File: src/rtl/display_pkg.sv
// Shared definitions for the multiplexed 7-segment scan controller:
// scan state encoding, segment patterns and the digit count.
package display_pkg;

    localparam int unsigned DIGITS = 4;

    typedef enum logic [1:0] {
        ST_GUARD = 2'd0,
        ST_ON    = 2'd1,
        ST_OFF   = 2'd2
    } scan_state_t;

    // Segment order is {g,f,e,d,c,b,a}, active-high.
    localparam logic [6:0] SEG_0    = 7'b0111111;
    localparam logic [6:0] SEG_1    = 7'b0000110;
    localparam logic [6:0] SEG_2    = 7'b1011011;
    localparam logic [6:0] SEG_3    = 7'b1001111;
    localparam logic [6:0] SEG_4    = 7'b1100110;
    localparam logic [6:0] SEG_5    = 7'b1101101;
    localparam logic [6:0] SEG_6    = 7'b1111101;
    localparam logic [6:0] SEG_7    = 7'b0000111;
    localparam logic [6:0] SEG_8    = 7'b1111111;
    localparam logic [6:0] SEG_9    = 7'b1101111;
    localparam logic [6:0] SEG_DASH = 7'b1000000;

endpackage

File: src/rtl/seg7_decoder.sv
// BCD nibble to 7-segment pattern; non-decimal codes show a dash.
module seg7_decoder
    import display_pkg::*;
(
    input  logic [3:0] nibble_i,
    output logic [6:0] seg_o
);

    // Pure lookup, no state.
    always_comb begin
        seg_o = SEG_DASH;
        case (nibble_i)
            4'd0:    seg_o = SEG_0;
            4'd1:    seg_o = SEG_1;
            4'd2:    seg_o = SEG_2;
            4'd3:    seg_o = SEG_3;
            4'd4:    seg_o = SEG_4;
            4'd5:    seg_o = SEG_5;
            4'd6:    seg_o = SEG_6;
            4'd7:    seg_o = SEG_7;
            4'd8:    seg_o = SEG_8;
            4'd9:    seg_o = SEG_9;
            default: seg_o = SEG_DASH;
        endcase
    end

endmodule

File: src/rtl/display_scan_controller.sv
// Four-digit multiplexed 7-segment scan controller.
//
// state    | meaning
// ---------+--------------------------------------------------------
// ST_GUARD | slot start, all anodes off so the previous digit fades
// ST_ON    | current digit's anode driven, segments shown
// ST_OFF   | rest of the slot after the brightness on-time, dark
//
// A new value is taken into a pending register by a valid/ready
// handshake and only moves to the displayed register at frame start,
// so a frame never mixes two values. All outputs are registered and
// computed from next-cycle values so they move with the state.
module display_scan_controller #(
    parameter int unsigned DIGITS       = display_pkg::DIGITS,
    parameter int unsigned SLOT_CYCLES  = 100000,
    parameter int unsigned BLANK_CYCLES = 64
) (
    input  logic              clk,
    input  logic              reset,
    input  logic              load_valid,
    output logic              load_ready,
    input  logic [15:0]       load_data,
    input  logic [3:0]        load_dp,
    input  logic              blank_lz,
    input  logic [3:0]        bright,
    output logic [6:0]        seg,
    output logic              dp,
    output logic [DIGITS-1:0] an,
    output logic              frame_start
);

    import display_pkg::*;

    localparam int unsigned      CNT_W    = $clog2(SLOT_CYCLES);
    localparam logic [CNT_W-1:0] LAST_CNT = CNT_W'(SLOT_CYCLES - 1);
    localparam logic [31:0]      SPAN     = 32'(SLOT_CYCLES - BLANK_CYCLES);
    localparam logic [31:0]      BLANK    = 32'(BLANK_CYCLES);

    scan_state_t        state_q, state_d;
    logic [CNT_W-1:0]   slot_cnt_q, slot_cnt_d;
    logic [1:0]         digit_q, digit_d;
    logic               run_q, run_d;
    logic [3:0]         bright_q, bright_d;
    logic               pending_q, pending_d;
    logic [15:0]        pend_data_q, pend_data_d;
    logic [3:0]         pend_dp_q, pend_dp_d;
    logic [15:0]        act_data_q, act_data_d;
    logic [3:0]         act_dp_q, act_dp_d;
    logic               load_ready_q, load_ready_d;
    logic               frame_start_q, frame_start_d;
    logic [6:0]         seg_q, seg_d;
    logic               dp_q, dp_d;
    logic [DIGITS-1:0]  an_q, an_d;

    logic [31:0]        cnt_ext;
    logic [31:0]        on_end;
    logic [3:0]         nibble_sel;
    logic [6:0]         seg_dec;
    logic               blank_digit;

    seg7_decoder u_dec (
        .nibble_i (nibble_sel),
        .seg_o    (seg_dec)
    );

    // Next-state: slot timing, handshake/commit, state and output decode.
    always_comb begin
        slot_cnt_d    = slot_cnt_q;
        digit_d       = digit_q;
        run_d         = run_q;
        bright_d      = bright_q;
        pending_d     = pending_q;
        pend_data_d   = pend_data_q;
        pend_dp_d     = pend_dp_q;
        act_data_d    = act_data_q;
        act_dp_d      = act_dp_q;
        state_d       = ST_GUARD;
        seg_d         = 7'd0;
        dp_d          = 1'b0;
        an_d          = '1;
        blank_digit   = 1'b0;

        // First running cycle after reset is the start of digit 0's slot.
        if (!run_q) begin
            run_d      = 1'b1;
            slot_cnt_d = '0;
            digit_d    = 2'd0;
        end else if (slot_cnt_q == LAST_CNT) begin
            slot_cnt_d = '0;
            digit_d    = digit_q + 2'd1;
        end else begin
            slot_cnt_d = slot_cnt_q + CNT_W'(1);
        end

        frame_start_d = (slot_cnt_d == '0) && (digit_d == 2'd0);

        // Commit uses the flag as it stood in the frame_start cycle, so a
        // value accepted in that same cycle waits for the next frame.
        if (frame_start_q && pending_q) begin
            act_data_d = pend_data_q;
            act_dp_d   = pend_dp_q;
            pending_d  = 1'b0;
        end
        if (load_valid && load_ready_q) begin
            pend_data_d = load_data;
            pend_dp_d   = load_dp;
            pending_d   = 1'b1;
        end
        load_ready_d = ~pending_d;

        if (slot_cnt_d == '0) begin
            bright_d = bright;
        end

        cnt_ext = 32'(slot_cnt_d);
        on_end  = BLANK + ((SPAN * {28'd0, bright_d}) >> 4);

        if (cnt_ext < BLANK) begin
            state_d = ST_GUARD;
        end else if (cnt_ext < on_end) begin
            state_d = ST_ON;
        end else begin
            state_d = ST_OFF;
        end

        nibble_sel = act_data_d[{digit_d, 2'b00} +: 4];

        case (digit_d)
            2'd3:    blank_digit = blank_lz && (act_data_d[15:12] == 4'd0);
            2'd2:    blank_digit = blank_lz && (act_data_d[15:8] == 8'd0);
            2'd1:    blank_digit = blank_lz && (act_data_d[15:4] == 12'd0);
            default: blank_digit = 1'b0;
        endcase

        if (state_d == ST_ON) begin
            an_d  = ~(DIGITS'(1) << digit_d);
            seg_d = blank_digit ? 7'd0 : seg_dec;
            dp_d  = act_dp_d[digit_d];
        end
    end

    // State and data registers with synchronous active-low reset.
    always_ff @(posedge clk) begin
        if (!reset) begin
            state_q       <= ST_GUARD;
            slot_cnt_q    <= '0;
            digit_q       <= 2'd0;
            run_q         <= 1'b0;
            bright_q      <= 4'd0;
            pending_q     <= 1'b0;
            pend_data_q   <= 16'd0;
            pend_dp_q     <= 4'd0;
            act_data_q    <= 16'd0;
            act_dp_q      <= 4'd0;
            load_ready_q  <= 1'b0;
            frame_start_q <= 1'b0;
            seg_q         <= 7'd0;
            dp_q          <= 1'b0;
            an_q          <= '1;
        end else begin
            state_q       <= state_d;
            slot_cnt_q    <= slot_cnt_d;
            digit_q       <= digit_d;
            run_q         <= run_d;
            bright_q      <= bright_d;
            pending_q     <= pending_d;
            pend_data_q   <= pend_data_d;
            pend_dp_q     <= pend_dp_d;
            act_data_q    <= act_data_d;
            act_dp_q      <= act_dp_d;
            load_ready_q  <= load_ready_d;
            frame_start_q <= frame_start_d;
            seg_q         <= seg_d;
            dp_q          <= dp_d;
            an_q          <= an_d;
        end
    end

    assign load_ready  = load_ready_q;
    assign frame_start = frame_start_q;
    assign seg         = seg_q;
    assign dp          = dp_q;
    assign an          = an_q;

endmodule

File: config.mk
export PLATFORM = asap7
export DESIGN_NAME = display_scan_controller
export DESIGN_NICKNAME = d
export VERILOG_FILES = /design/src/rtl/display_pkg.sv /design/src/rtl/seg7_decoder.sv /design/src/rtl/display_scan_controller.sv
export SDC_FILE = /design/constraint.sdc
export NUM_CORES = 1
export LEC_CHECK = 0
export ABC_CLOCK_PERIOD_IN_PS = 640
export BUFFER_PORTS_ARGS = -buffer_cell BUFx4_ASAP7_75t_R
export CAP_MARGIN = 20
export CORE_UTILIZATION = 45
export CORNER = TC
export CTS_BUF_LIST = BUFx16f_ASAP7_75t_R
export DETAILED_ROUTE_END_ITERATION = 16
export PLACE_DENSITY = 0.78
export SLEW_MARGIN = 20
export SYNTH_ARGS = -nofsm -noshare
export SYNTH_HDL_FRONTEND = slang
export SYNTH_SLANG_ARGS = --single-unit
File: constraint.sdc
# times in ps, capacitances in fF
create_clock -name clk -period 640 [get_ports clk]
set_input_delay 128 -clock clk [delete_from_list [all_inputs] [get_ports clk]]
set_output_delay 128 -clock clk [all_outputs]
set_load 3 [all_outputs]
File: asap7_excerpts/config.mk
# From asap7/config.mk (excerpt)
# The design's config.mk overrides what is set with ?=.
export DONT_USE_CELLS          = *x1p*_ASAP7* *xp*_ASAP7*
export DONT_USE_CELLS          += SDF* ICG*
export MIN_ROUTING_LAYER       ?= M2
export MIN_CLK_ROUTING_LAYER   ?= M4
export MAX_ROUTING_LAYER       ?= M7
File: asap7_excerpts/tech.lef
# From asap7/lef/asap7_tech_1x_201209.lef (excerpt)
LAYER M1
  TYPE ROUTING ;
  DIRECTION VERTICAL ;
  PITCH 0.036 ;
  WIDTH 0.018 ;
END M1
LAYER M2
  TYPE ROUTING ;
  DIRECTION HORIZONTAL ;
  WIDTH 0.018 ;
  PITCH 0.045 0.036 ;
END M2
LAYER M3
  TYPE ROUTING ;
  DIRECTION VERTICAL ;
  PITCH 0.036 ;
  WIDTH 0.018 ;
END M3
LAYER M4
  TYPE ROUTING ;
  DIRECTION HORIZONTAL ;
  PITCH 0.048 ;
  WIDTH 0.024 ;
END M4
LAYER M5
  TYPE ROUTING ;
  DIRECTION VERTICAL ;
  PITCH 0.048 ;
  WIDTH 0.024 ;
END M5
LAYER M6
  TYPE ROUTING ;
  DIRECTION HORIZONTAL ;
  PITCH 0.064 ;
  WIDTH 0.032 ;
END M6
LAYER M7
  TYPE ROUTING ;
  DIRECTION VERTICAL ;
  PITCH 0.064 ;
  WIDTH 0.032 ;
  TYPE ROUTING ;
  DIRECTION VERTICAL ;
END M7
# From asap7/lef/asap7sc7p5t_28_R_1x_220121a.lef (excerpt)
SITE asap7sc7p5t
  CLASS CORE ;
  SIZE 0.054 BY 0.270 ;
END asap7sc7p5t
File: asap7_excerpts/setRC.tcl
# From asap7/setRC.tcl (excerpt)
# kohm/um and fF/um, for estimates until the routed wires are extracted.
set_layer_rc -layer M2 -resistance 4.62311E-02 -capacitance 1.84542E-01
set_layer_rc -layer M3 -resistance 3.63251E-02 -capacitance 1.53955E-01
set_layer_rc -layer M4 -resistance 2.03083E-02 -capacitance 1.89434E-01
set_layer_rc -layer M5 -resistance 1.93005E-02 -capacitance 1.71593E-01
set_layer_rc -layer M6 -resistance 1.18619E-02 -capacitance 1.76146E-01
set_layer_rc -layer M7 -resistance 1.25311E-02 -capacitance 1.47030E-01
set_wire_rc -signal -resistance 3.23151E-02 -capacitance 1.73323E-01
set_wire_rc -clock -resistance 5.13971E-02 -capacitance 1.44549E-01
File: asap7_excerpts/cells.lib
/* Parts of the Liberty data used for synthesis and timing (excerpt, values as in the source).
   Cells: for some kinds of gate, the type with the most instances after synthesis (run 1). Some
   cells of the worst setup path after synthesis (run 1) are included. Some of that path's arcs have
   their delay table, in full. Further tables are examples, with their first few index points only.
   All files have the units and conditions of the first. Everything else is left out. */
/* asap7/lib/NLDM/asap7sc7p5t_INVBUF_RVT_TT_nldm_220122.lib.gz */
library (asap7sc7p5t_INVBUF_RVT_TT_nldm_211120) {
  delay_model : table_lookup;
  capacitive_load_unit (1,ff);
  leakage_power_unit : "1pW";
  time_unit : "1ps";
  voltage_unit : "1V";
  nom_temperature : 25;
  nom_voltage : 0.7;
  operating_conditions (PVT_0P7V_25C) {
    process : 1;
    temperature : 25;
    voltage : 0.7;
  }
  lu_table_template (delay_template_7x7_x1) {
    variable_1 : input_net_transition;
    variable_2 : total_output_net_capacitance;
  }
  cell (BUFx6f_ASAP7_75t_R) {
    area : 0.1458;
    pin (Y) {
      direction : output;
      function : "A";
      max_capacitance : 184.32;
      timing () {
        related_pin : "A";
        timing_sense : positive_unate;
        timing_type : combinational;
        cell_fall (delay_template_7x7_x1) {
          index_1 ("5, 10, 20, 40, 80, 160, 320");
          index_2 ("2.88, 5.76, 11.52, 23.04, 46.08, 92.16, 184.32");
          values ( \
            "15.8558, 18.1043, 21.8641, 28.5753, 41.4033, 66.7055, 117.228", \
            "17.6858, 19.9362, 23.7036, 30.4251, 43.2495, 68.5685, 119.083", \
            "21.2604, 23.4789, 27.2467, 33.9522, 46.7578, 72.028, 122.543", \
            "27.2737, 29.6023, 33.501, 40.2615, 53.0502, 78.4474, 128.971", \
            "35.5785, 38.1133, 42.1747, 49.1103, 61.9839, 87.2891, 137.748", \
            "46.8189, 49.6562, 54.0969, 61.3466, 74.2953, 99.6163, 150.213", \
            "62.2754, 65.5446, 70.569, 78.3292, 91.6669, 116.761, 167" \
          );
        }
      }
    }
    pin (A) {
      direction : input;
      capacitance : 1.20287;
      rise_capacitance : 1.20169;
      fall_capacitance : 1.20287;
    }
  }
}
/* asap7/lib/NLDM/asap7sc7p5t_OA_RVT_TT_nldm_211120.lib.gz */
library (asap7sc7p5t_OA_RVT_TT_nldm_211120) {
  cell (OA211x2_ASAP7_75t_R) {
    area : 0.11664;
    leakage_power () {
      value : 158.446;
    }
    pin (Y) {
      direction : output;
      function : "(A1 * B * C) + (A2 * B * C)";
      max_capacitance : 92.16;
    }
    pin (A1) {
      direction : input;
      capacitance : 0.488092;
      rise_capacitance : 0.483123;
      fall_capacitance : 0.488092;
    }
    pin (A2) {
      direction : input;
      capacitance : 0.516908;
      rise_capacitance : 0.516651;
      fall_capacitance : 0.516908;
    }
    pin (B) {
      direction : input;
      capacitance : 0.393812;
      rise_capacitance : 0.393812;
      fall_capacitance : 0.387549;
    }
    pin (C) {
      direction : input;
      capacitance : 0.404454;
      rise_capacitance : 0.404454;
      fall_capacitance : 0.395856;
    }
  }
}
/* asap7/lib/NLDM/asap7sc7p5t_SEQ_RVT_TT_nldm_220123.lib */
library (asap7sc7p5t_SEQ_RVT_TT_nldm_220123) {
  power_lut_template (passive_power_template_7x1) {
    variable_1 : input_transition_time;
  }
  cell (DFFHQNx1_ASAP7_75t_R) {
    area : 0.2916;
    leakage_power () {
      value : 229.737;
    }
    pin (QN) {
      direction : output;
      function : "IQN";
      max_capacitance : 46.08;
    }
    pin (CLK) {
      direction : input;
      capacitance : 0.474736;
      rise_capacitance : 0.474467;
      fall_capacitance : 0.474736;
      internal_power () {
        when : "(!D * !QN)";
        fall_power (passive_power_template_7x1) {
          index_1 ("5, 10");
          values ( \
            "0.573837, 0.570405" \
          );
        }
      }
    }
    pin (D) {
      direction : input;
      capacitance : 0.558822;
      rise_capacitance : 0.558822;
      fall_capacitance : 0.555706;
    }
    ff (IQN,IQNN) {
      clocked_on : "CLK";
      next_state : "!D";
    }
  }
}
/* asap7/lib/NLDM/asap7sc7p5t_SIMPLE_RVT_TT_nldm_211120.lib.gz */
library (asap7sc7p5t_SIMPLE_RVT_TT_nldm_211120) {
  lu_table_template (delay_template_7x7_x1) {
    variable_1 : input_net_transition;
    variable_2 : total_output_net_capacitance;
  }
  cell (AND2x2_ASAP7_75t_R) {
    area : 0.08748;
    leakage_power () {
      value : 149.786;
    }
    pin (Y) {
      direction : output;
      function : "(A * B)";
      max_capacitance : 92.16;
    }
    pin (A) {
      direction : input;
      capacitance : 0.483326;
      rise_capacitance : 0.483326;
      fall_capacitance : 0.470103;
    }
    pin (B) {
      direction : input;
      capacitance : 0.526322;
      rise_capacitance : 0.526025;
      fall_capacitance : 0.526322;
    }
  }
  cell (OR3x2_ASAP7_75t_R) {
    area : 0.10206;
    pin (Y) {
      direction : output;
      function : "(A) + (B) + (C)";
      max_capacitance : 92.16;
      timing () {
        related_pin : "B";
        timing_sense : positive_unate;
        timing_type : combinational;
        cell_fall (delay_template_7x7_x1) {
          index_1 ("5, 10, 20, 40, 80, 160, 320");
          index_2 ("1.44, 2.88, 5.76, 11.52, 23.04, 46.08, 92.16");
          values ( \
            "34.2486, 38.3978, 45.0231, 56.0311, 75.8, 113.653, 188.683", \
            "35.4206, 39.5707, 46.188, 57.2336, 76.9991, 114.833, 189.881", \
            "37.7936, 41.9452, 48.5763, 59.6367, 79.4103, 117.25, 192.278", \
            "42.6835, 46.7935, 53.415, 64.4207, 84.1853, 122.031, 197.049", \
            "50.7643, 55.0868, 61.9103, 73.1987, 93.076, 130.97, 205.968", \
            "62.7933, 67.4338, 74.4996, 86.0082, 106.103, 144.356, 219.366", \
            "81.022, 86.0002, 93.5803, 105.477, 125.958, 164.139, 239.452" \
          );
        }
      }
    }
    pin (A) {
      direction : input;
      capacitance : 0.59146;
      rise_capacitance : 0.59146;
      fall_capacitance : 0.590717;
    }
    pin (B) {
      direction : input;
      capacitance : 0.551112;
      rise_capacitance : 0.539741;
      fall_capacitance : 0.551112;
    }
    pin (C) {
      direction : input;
      capacitance : 0.58047;
      rise_capacitance : 0.568895;
      fall_capacitance : 0.58047;
    }
  }
}
# After elaboration in Yosys (flattened, before gate mapping)
# Memories as Yosys holds them, arrays and structs flattened. A register that Yosys moved wholly into a read port is not among the register bits.
# Cells that the tools add are included.
# totals
in_bits,28
register_bits,72
romBits,112
memories,1
# memory_table
memory,depth,word_bits,rd,rd_ports_with_merged_regs,write_ports,line,source
(no name shown),16,7,1,1,0,seg7_decoder.sv:12,case (nibble_i)
# classes
mul,1
n_addsub,3
shifts,2
n_eq_ne,5
mux,15
reduce_logical,13
n_bitwise,4
n_lt_le_gt_ge,3
# op_table
operator,n
$mux 17,2
$add 7x17->18 const A,1
$lt 17x18->1,1
$add 17x1->17 const B,1
$eq 17x17->1 const B,1
$logic_not 17->1,1
$lt 17x7->1 const B,1
$mul 12x4->16 const A,1
$mux 16,1
$shiftx 16x5->4,1
$logic_not 12->1,1
$logic_not 8->1,1
$mux 2,4
$mux 4,2
$logic_and 1x1->1,6
$eq 2x1->1 const B,2
$eq 2x2->1 const B,2
$logic_not 4->1,1
$mux 1,4
$not 4->4,1
$shl 1x2->4 const A,1
$lt 2x3->1 const B,1
$not 1->1,3
$pmux 1 s3,1
other kinds (5),5

# Depth between registers and ports, before layout
# Gate-level depths: netlist (run 1).
# logic_depth
word_depth,13
ltp_mapped,18

# Cells and area by module
# A second synthesis (run 1) with hierarchy kept.
# hier_totals
hier_cells,546
hier_area_um2,69.284
# modules_own_cells
mod,cells_each,area_each_um2,seq_area_each_um2,n_inst
display_scan_controller,522,67.024,23.036,1
seg7_decoder,24,2.260,0.000,1

# Worst setup path before layout (run 1)
# Ideal clock, no wire load.
# synth_timing
path_kind,register -> register
from,register slot_cnt_q[0]
to,"register seg_q[5], in the netlist seg[5]"
stages_incl_launch_ff,17
path_slack_ps,-12.7
n_path_buf,3
required_time_ps,633.2
arrival_time_ps,645.9
synth_period_minus_slack_ps,652.7
cell_sequence,DFFHQNx1 OR5x1 BUFx6f OR5x1 OA31x2 BUFx12f AND2x4 OR5x1 BUFx6f OR3x2 AND2x4 OA211x2 OR5x1 OR4x1 AO21x1 AO22x2 OA211x2
# synth_between
elab_chain_len,13
elab_cells_between_ends,22
cone_classes,2 x add/sub; 1 x mul; 2 x order compare; 5 x eq/ne; 1 x shift; 8 x mux; 1 x bitwise; 2 x reduce/logical
# synth_lines
item,line,source
from (decl),display_scan_controller.sv:40,"logic [CNT_W-1:0] slot_cnt_q, slot_cnt_d;"
from (signal assigned),display_scan_controller.sv:162,slot_cnt_q <= slot_cnt_d;
$add 17x1->17 or $eq 17x17->1 (tied branches),"display_scan_controller.sv:92, display_scan_controller.sv:88",
$mux 17,display_scan_controller.sv:88,end else if (slot_cnt_q == LAST_CNT) begin
$mux 17,display_scan_controller.sv:84,if (!run_q) begin
$logic_not 17->1,display_scan_controller.sv:111,if (slot_cnt_d == '0) begin
$mux 4,display_scan_controller.sv:111,
$mul 12x4->16,display_scan_controller.sv:116,"on_end = BLANK + ((SPAN * {28'd0, bright_d}) >> 4);"
$add 7x17->18,display_scan_controller.sv:116,
$lt 17x18->1,display_scan_controller.sv:120,end else if (cnt_ext < on_end) begin
$mux 2,display_scan_controller.sv:120,
$mux 2,display_scan_controller.sv:118,if (cnt_ext < BLANK) begin
$eq 2x1->1,display_scan_controller.sv:135,if (state_d == ST_ON) begin
$not 1->1 (no line),-,
$reduce_or 3->1 (no line),-,
to (decl),display_scan_controller.sv:51,"logic [6:0] seg_q, seg_d;"
# Several ways; a longest one is shown, not always the timed one.
# A chain may end at the register's enable or synchronous reset.

# Final worst setup path (run 1)
# layout_timing
from,register slot_cnt_q[4]
to,"register seg_q[5], in the netlist seg[5]"
# Same word-level chain as after synthesis.

# Cells and area after synthesis (run 1), for the excerpt's cell types
# synth_cell_usage
cell,n,total_area_um2
DFFHQNx1,79,23.036
AND2x2,58,5.074
OA211x2,49,5.715
BUFx6f,3,0.437
OR3x2,1,0.102
other types (37),403,38.477
all cells,593,72.842

# Slew, load and delay along the worst setup path after synthesis (run 1)
# Ideal clock, no wire load.
# synth_path_start
path_kind,register -> register
launch_clock_arrival_ps,0.0
# synth_arcs
cell,pins,edge_in_out,in_slew_ps,fanout,output_load_fF,arc_delay_ps
DFFHQNx1,CLK to QN,rise to fall,0.0,7,4.18,62.8
OR5x1,E to Y,fall to fall,43.1,1,1.20,55.1
BUFx6f,A to Y,fall to fall,20.0,9,6.91,24.2
OR5x1,E to Y,fall to fall,12.7,2,1.62,52.4
OA31x2,A3 to Y,fall to fall,22.9,7,6.80,39.7
BUFx12f,A to Y,fall to fall,30.8,10,8.14,25.8
AND2x4,A to Y,fall to fall,10.7,1,0.47,18.7
OR5x1,B to Y,fall to fall,5.9,4,2.86,52.2
BUFx6f,A to Y,fall to fall,31.4,10,5.37,26.7
OR3x2,B to Y,fall to fall,11.5,6,3.97,42.4
AND2x4,B to Y,fall to fall,23.2,10,4.73,26.6
OA211x2,C to Y,fall to fall,13.2,1,0.47,37.0
OR5x1,C to Y,fall to fall,12.3,3,1.64,50.1
OR4x1,A to Y,fall to fall,23.0,1,0.57,34.9
AO21x1,B to Y,fall to fall,13.0,2,1.13,24.6
AO22x2,A2 to Y,fall to fall,12.5,7,3.79,33.3
OA211x2,C to Y,fall to fall,19.4,1,0.56,39.4
# synth_path_end
arrival_time_ps,645.9
required_time_ps,633.2
path_slack_ps,-12.7

==> metrics.cfg, run 1 <==
[global_routing]
grt.overflow.total=0
grtUsagem2_pct=19.8
use_m4_pct=2.43
grt_use_total_pct=8.41
grt_pass1_vias=4909
grt_max_degree=48
grt_pass1_wl_um=2350
grt_util_m3_pct=16.3
grt.busiest_layer=M2

[die]
die_w_um=14.7
io_pins=42
die_area_um2=217
placementRows=46
fp.coreArea_um2=158
die-height_um=14.7
initial_core_util_pct=46.2

[logic_synthesis]
yosysSeqAreaShare_pct=31.6
synth_area_leaders=DFFHQNx1 (32%), OA211x2 (7.8%), AND2x2 (7.0%)
avgSynthCellArea_um2=0.123
synth_top_area_share_pct=31.6
yosys_warnings=1
synth_async_sr_flop_share_pct=0
synth_area_um2=72.8
yosysTopAreaCell=DFFHQNx1
synth_ff_type=DFFHQNx1
ys_seq_elements=79
syn_nets=621
synth_cells=593
netlist-cell-type-count=42

[clock_tree]
ctsHoldBuffers=0
cts_num_sinks=79
clockBufferDepth=2
clk_pin_slew_ps=12
cts_buffers=9
cts_tree=built
htreeDepth=3
cts-root-buf=BUFx16f
insertion_delay_ps=48

[drt]
vias=5778
drc_errors=0
drt-initial-drc-count=161
vias_per_cell=7.83
drt-pass1-iter-count=4
wl_per_cell_um=2.05
detail-route-antenna-nets=0
routed_wl_um=1520

[power]
ir_drop_v=0.00191
switching_power_uw=99.9
p_comb_share_pct=14.5
p_clk_share_pct=46.6
power_density_nw_per_um2=4820
pwr-share-seq_pct=39.0
netSwitchingFraction_pct=24.7
leakagePower_uw=0.0830
p_int_uw=305

[run]
cap_violations=0

[place]
dpl.hpwl_um=1130
portBuffers=41
place_inst=715
place_congestion=0.571

[sta]
max_freq_ghz=1.59
worst_pin_slew_ps=226
finalClockSkew_ps=4.51
post-route-min-period_ps=629
fin_crit_sh_pct=98.3
hold_viol=0
slew_viol_final=0
setup_violations=0
slew_headroom_pct=29.3
hold_slack_ps=62.5

[finish]
seq_area_um2=23.0
stdcell_count=738
final_cell_mix=DFFHQNx1 (79), AND2x2 (58), OA211x2 (49)
drive_gt1_share_pct=38.9
antenna_cells=0
multi_input_area_um2=45.0
final_util_pct=53.2
mostFrequentLayoutCell=DFFHQNx1
syn_to_final_growth_pct=15.2
nets=669
num-fill-cells=762

[worst_setup_path]
end_kind=flop
start_kind=flop
crit_type=reg -> reg
critPathMaxFanout=11
r2r_slack_ps=11
worstPathRequired_ps=681
arrival_ps=670

[min_path]
hp-class=reg -> reg

[outcome]
status=finished clean

==> state kept, by name (all words and copies together), names as in the netlist, 2 cells and up <==
name and flops:
digit_q 2, slot_cnt_q 17, act_dp_q 4, pend_dp_q 4, an 4, act_data_q 16
pend_data_q 16, seg 7, bright_q 4
==> layer usage <==
metal / vias to the layer above / wire (um)
M1: 2214 / -
M2: 3088 / 570
M3: 432 / 721
M4: 44 / 183
M5: 0 / 40
M6: 0 / 0
M7: - / 0
==> cells by family (layout without fill, tap and decap cells) <==
group                    count (synthesis)  in the layout  synth area share, %
AND/OR/NAND/NOR                        258            259                 33.0
AO/OA/AOI/OAI                          161            161                 25.4
buffers and inverters                   81            133                 6.93
flip-flops                              79             79                 31.6
XOR/XNOR                                13             13                 2.86
adder cells (fa/ha/maj)                  1              1                0.180
==> stage by stage <==
step                      setup TNS [ps]  setup WS (ps)  area, um^2  total power, uW
after floorplan                   -0.277         -0.277        72.9              209
after global placement                 0           9.56        78.8              217
after detailed placement               0           3.17        78.8              218
after CTS                              0           2.83        83.2              404
after global routing              -0.624         -0.624        83.9              413
final                                  0           11.0        83.9              405
==> power by group through the flow <==
stage	combinational (uW)	clock, uW	sequential [uW]
floorplan	48.2	0	161
global placement	56.3	0	161
detailed placement	56.9	0	161
CTS	57.2	189	158
global route	60.7	194	158
finish	58.5	188	158
==> what timing repair did <==
item,CTS,global route
gates cloned,0,1
hold endpoints to repair,0,0
resized for setup,1,4
setup buffers,0,6
pin swaps,0,3
endpoints found under the setup margin,1,5
==> layout make-up <==
cell class / instances / area share [%]
multi-input combinational: 434 / 53.6
sequential: 79 / 27.5
timing repair buffer: 72 / 8.22
clock inverter: 5 / 0.973
inverter: 45 / 2.35
tap: 92 / 3.20
clock buffer: 11 / 4.21
==> worst paths after layout <==
check                                   start            end  cells past startpoint
worst min-delay path            act_data_q[8]  act_data_q[8]                      1
worst max-delay path            slot_cnt_q[4]         seg[5]                     14
worst min register to register  act_data_q[8]  act_data_q[8]                      1
worst max register to register  slot_cnt_q[4]         seg[5]                     14
==> synth_stat cells, types with 6 or more instances <==
cell	count
AND2x2	58
AND3x1	41
AND4x1	6
AO21x1	46
BUFx2	29
DFFHQNx1	79
INVx1	45
NAND2x1	48
NOR2x1	31
NOR3x1	7
OA211x2	49
OA21x2	21
OAI21x1	7
OR3x1	34
OR4x1	11
OR5x1	6
XNOR2x2	11
==> worst max-delay path: stages (launching register included) <==
cell and delay (ps):
DFFHQNx1 55, OR5x1 54, OR5x1 53, OA31x2 42, AND2x4 29, OR5x2 68, BUFx3 30, OA21x2 33
OA211x2 38, OA211x2 32, OR5x1 49, OR4x1 37, AO21x1 25, AO22x2 35, OA211x2 39
No activity file was read; power rests on OpenSTA's default activity.
==> run 2: changes to the inputs <==
Settings changed: CTS_BUF_LIST BUFx16f_ASAP7_75t_R to not set, CTS_CLUSTER_DIAMETER set to 40.
==> metrics.cfg, run 2 (synthesized netlist as in run 1, its figures left out) <==
[outcome]
status=finished clean

[run]
cap_violations=0  ; unchanged

[min_path]
hp-class=reg -> reg

[place]
portBuffers=41  ; unchanged
place_congestion=0.571  ; unchanged
dpl.hpwl_um=1130  ; unchanged
place_ws_ps=3.17  ; unchanged
place_inst=715  ; unchanged
place_area_um2=78.8  ; unchanged

[clock_tree]
insertion_delay_ps=65  ; +17 ps
cts_num_sinks=79  ; unchanged
cts_tree=built
clk_pin_slew_ps=27  ; +16 ps
cts-root-buf=BUFx4
clockBufferDepth=2  ; unchanged
htreeDepth=3  ; unchanged
cts_buffers=9  ; unchanged

[sta]
post-route-min-period_ps=628  ; -0.617 ps
worst_slack_ps=11.6  ; +0.617 ps
slew_viol_final=0  ; unchanged
hold_viol=0  ; unchanged
finalClockSkew_ps=4.69  ; +0.177 ps
setup_violations=0  ; unchanged
worst_pin_slew_ps=225  ; -1.39 ps
slew_headroom_pct=29.8  ; +0.43 points
max_freq_ghz=1.59  ; about the same
fin_crit_sh_pct=98.2  ; about the same

[die]
die_area_um2=217  ; unchanged
initial_core_util_pct=46.2  ; unchanged
io_pins=42  ; unchanged
die-height_um=14.7  ; unchanged
fp.coreArea_um2=158  ; unchanged
die_w_um=14.7  ; unchanged
placementRows=46  ; unchanged

[drt]
vias=5641  ; -2.4%
detail-route-antenna-nets=0  ; unchanged
drt-pass1-iter-count=4  ; unchanged
vias_per_cell=7.63  ; -2.5%
wl_per_cell_um=2.03  ; -1.4%
drt-initial-drc-count=161  ; unchanged
routed_wl_um=1500  ; -1.3%
drc_errors=0  ; unchanged

[global_routing]
grt_pass1_wl_um=2330  ; -0.89%
grt_use_total_pct=8.31  ; -0.095 points
grt_max_degree=48  ; unchanged
grt_pass1_vias=4885  ; -0.49%
grt.overflow.total=0  ; unchanged

[finish]
final_util_pct=52.2  ; -1.0 points
mostFrequentLayoutCell=DFFHQNx1
post-route-cell-area_um2=82.3  ; -1.9%
stdcell_count=739  ; +0.14%
antenna_cells=0  ; unchanged
drive_gt1_share_pct=38.9  ; +0.095 points
top_regs=slot_cnt_q (17), act_data_q (16), pend_data_q (16)
regMostFlops=slot_cnt_q
syn_to_final_growth_pct=13.0
nets=670  ; +0.15%
final_cell_mix=DFFHQNx1 (79), AND2x2 (58), BUFx4 (50)
largest_reg_flops=17  ; unchanged

[power]
ir_drop_v=0.00131  ; -31%
power_density_nw_per_um2=4040  ; -16%
leakagePower_uw=0.0802  ; -3.4%

[worst_setup_path]
critPathMaxFanout=8  ; -3
start_kind=flop
crit_type=reg -> reg
end_kind=flop
critPathSlowestCell=DFFHQNx1
worstPathRequired_ps=702  ; +21 ps
path_cells=OR5x1, BUFx3, OR3x1, OR4x1, AND3x1, OR4x2, OR3x1, BUFx3, NAND2x1, AO21x1, XNOR2x2, OR5x1, AO21x1, AO22x2, OA211x2
crit_buf_inv=2  ; +1
slowest_delay_ps=58  ; -9 ps
cpLargestDelayFamily=simple AND/OR/NAND/NOR gates
arrival_ps=690  ; +20 ps

run 2: cell count changes in the layout (fill, tap and decap cells not counted):
cell | before | now
BUFx24 | 0 | 2
INVx1 | 46 | 45
BUFx16f | 11 | 0
BUFx2 | 0 | 1
BUFx3 | 31 | 32
BUFx4 | 41 | 50
AND4x2 | 1 | 0
BUFx4f | 0 | 1
AND4x1 | 5 | 6
INVx2 | 1 | 0
run 2: cell type report:
| class | instances | area [um^2] |
|---|---|---|
| Timing Repair Buffer | 73 | 6.98 |
| Fill cell | 777 | 75.3 |
| Clock buffer | 13 | 1.98 |
| Sequential cell | 79 | 23.0 |
| Inverter | 45 | 1.97 |
| Multi-Input combinational cell | 434 | 44.9 |
| Tap cell | 92 | 2.68 |
| Clock inverter | 3 | 0.714 |
run 2: where the power goes:
| group | switching (uW) | total, uW | internal (uW) |
|---|---|---|---|
| clock | 56.0 | 120 | 63.6 |
| combinational | 28.7 | 58.3 | 29.5 |
| sequential | 3.55 | 155 | 151 |
| total | 88.2 | 333 | 245 |
run 2: final timing paths:
kind	startpoint	end	slack [ps]	cells after the start
worst max-delay path	slot_cnt_q[4]	seg[5]	12	15
worst min-delay path	act_data_q[8]	act_data_q[8]	62	1
worst max register to register	slot_cnt_q[4]	seg[5]	12	15
worst min register to register	act_data_q[8]	act_data_q[8]	62	1
run 2: stage by stage:
step | TNS, ps | total power, uW | hold slack, ps
after global placement | 0 | 217 | 60.2
after CTS | 0 | 332 | 61.6
after global routing | -0.310 | 340 | 64.6
after floorplan | -0.277 | 209 | 58.1
final | 0 | 333 | 61.9
after detailed placement | 0 | 218 | 61.0
run 2: per-layer routing:
| metal | global-route usage [%] | vias up | part of all wire (%) | wire (um) |
|---|---|---|---|---|
| M1 | - | 2216 | - | - |
| M6 | 0 | 0 | 0 | 0 |
| M4 | 2.24 | 48 | 12 | 175 |
| M3 | 16.0 | 387 | 46 | 695 |
| M5 | 2.36 | 0 | 2.9 | 44 |
| M7 | 0 | - | 0 | 0 |
| M2 | 19.9 | 2990 | 39 | 582 |
run 2: what timing repair did:
action | CTS | global route
setup endpoints to repair | 1 | 7
gates cloned | 0 | 1
pin swaps | 0 | 3
hold buffers | 0 | 0
setup buffers | 0 | 7
resized for setup | 1 | 3
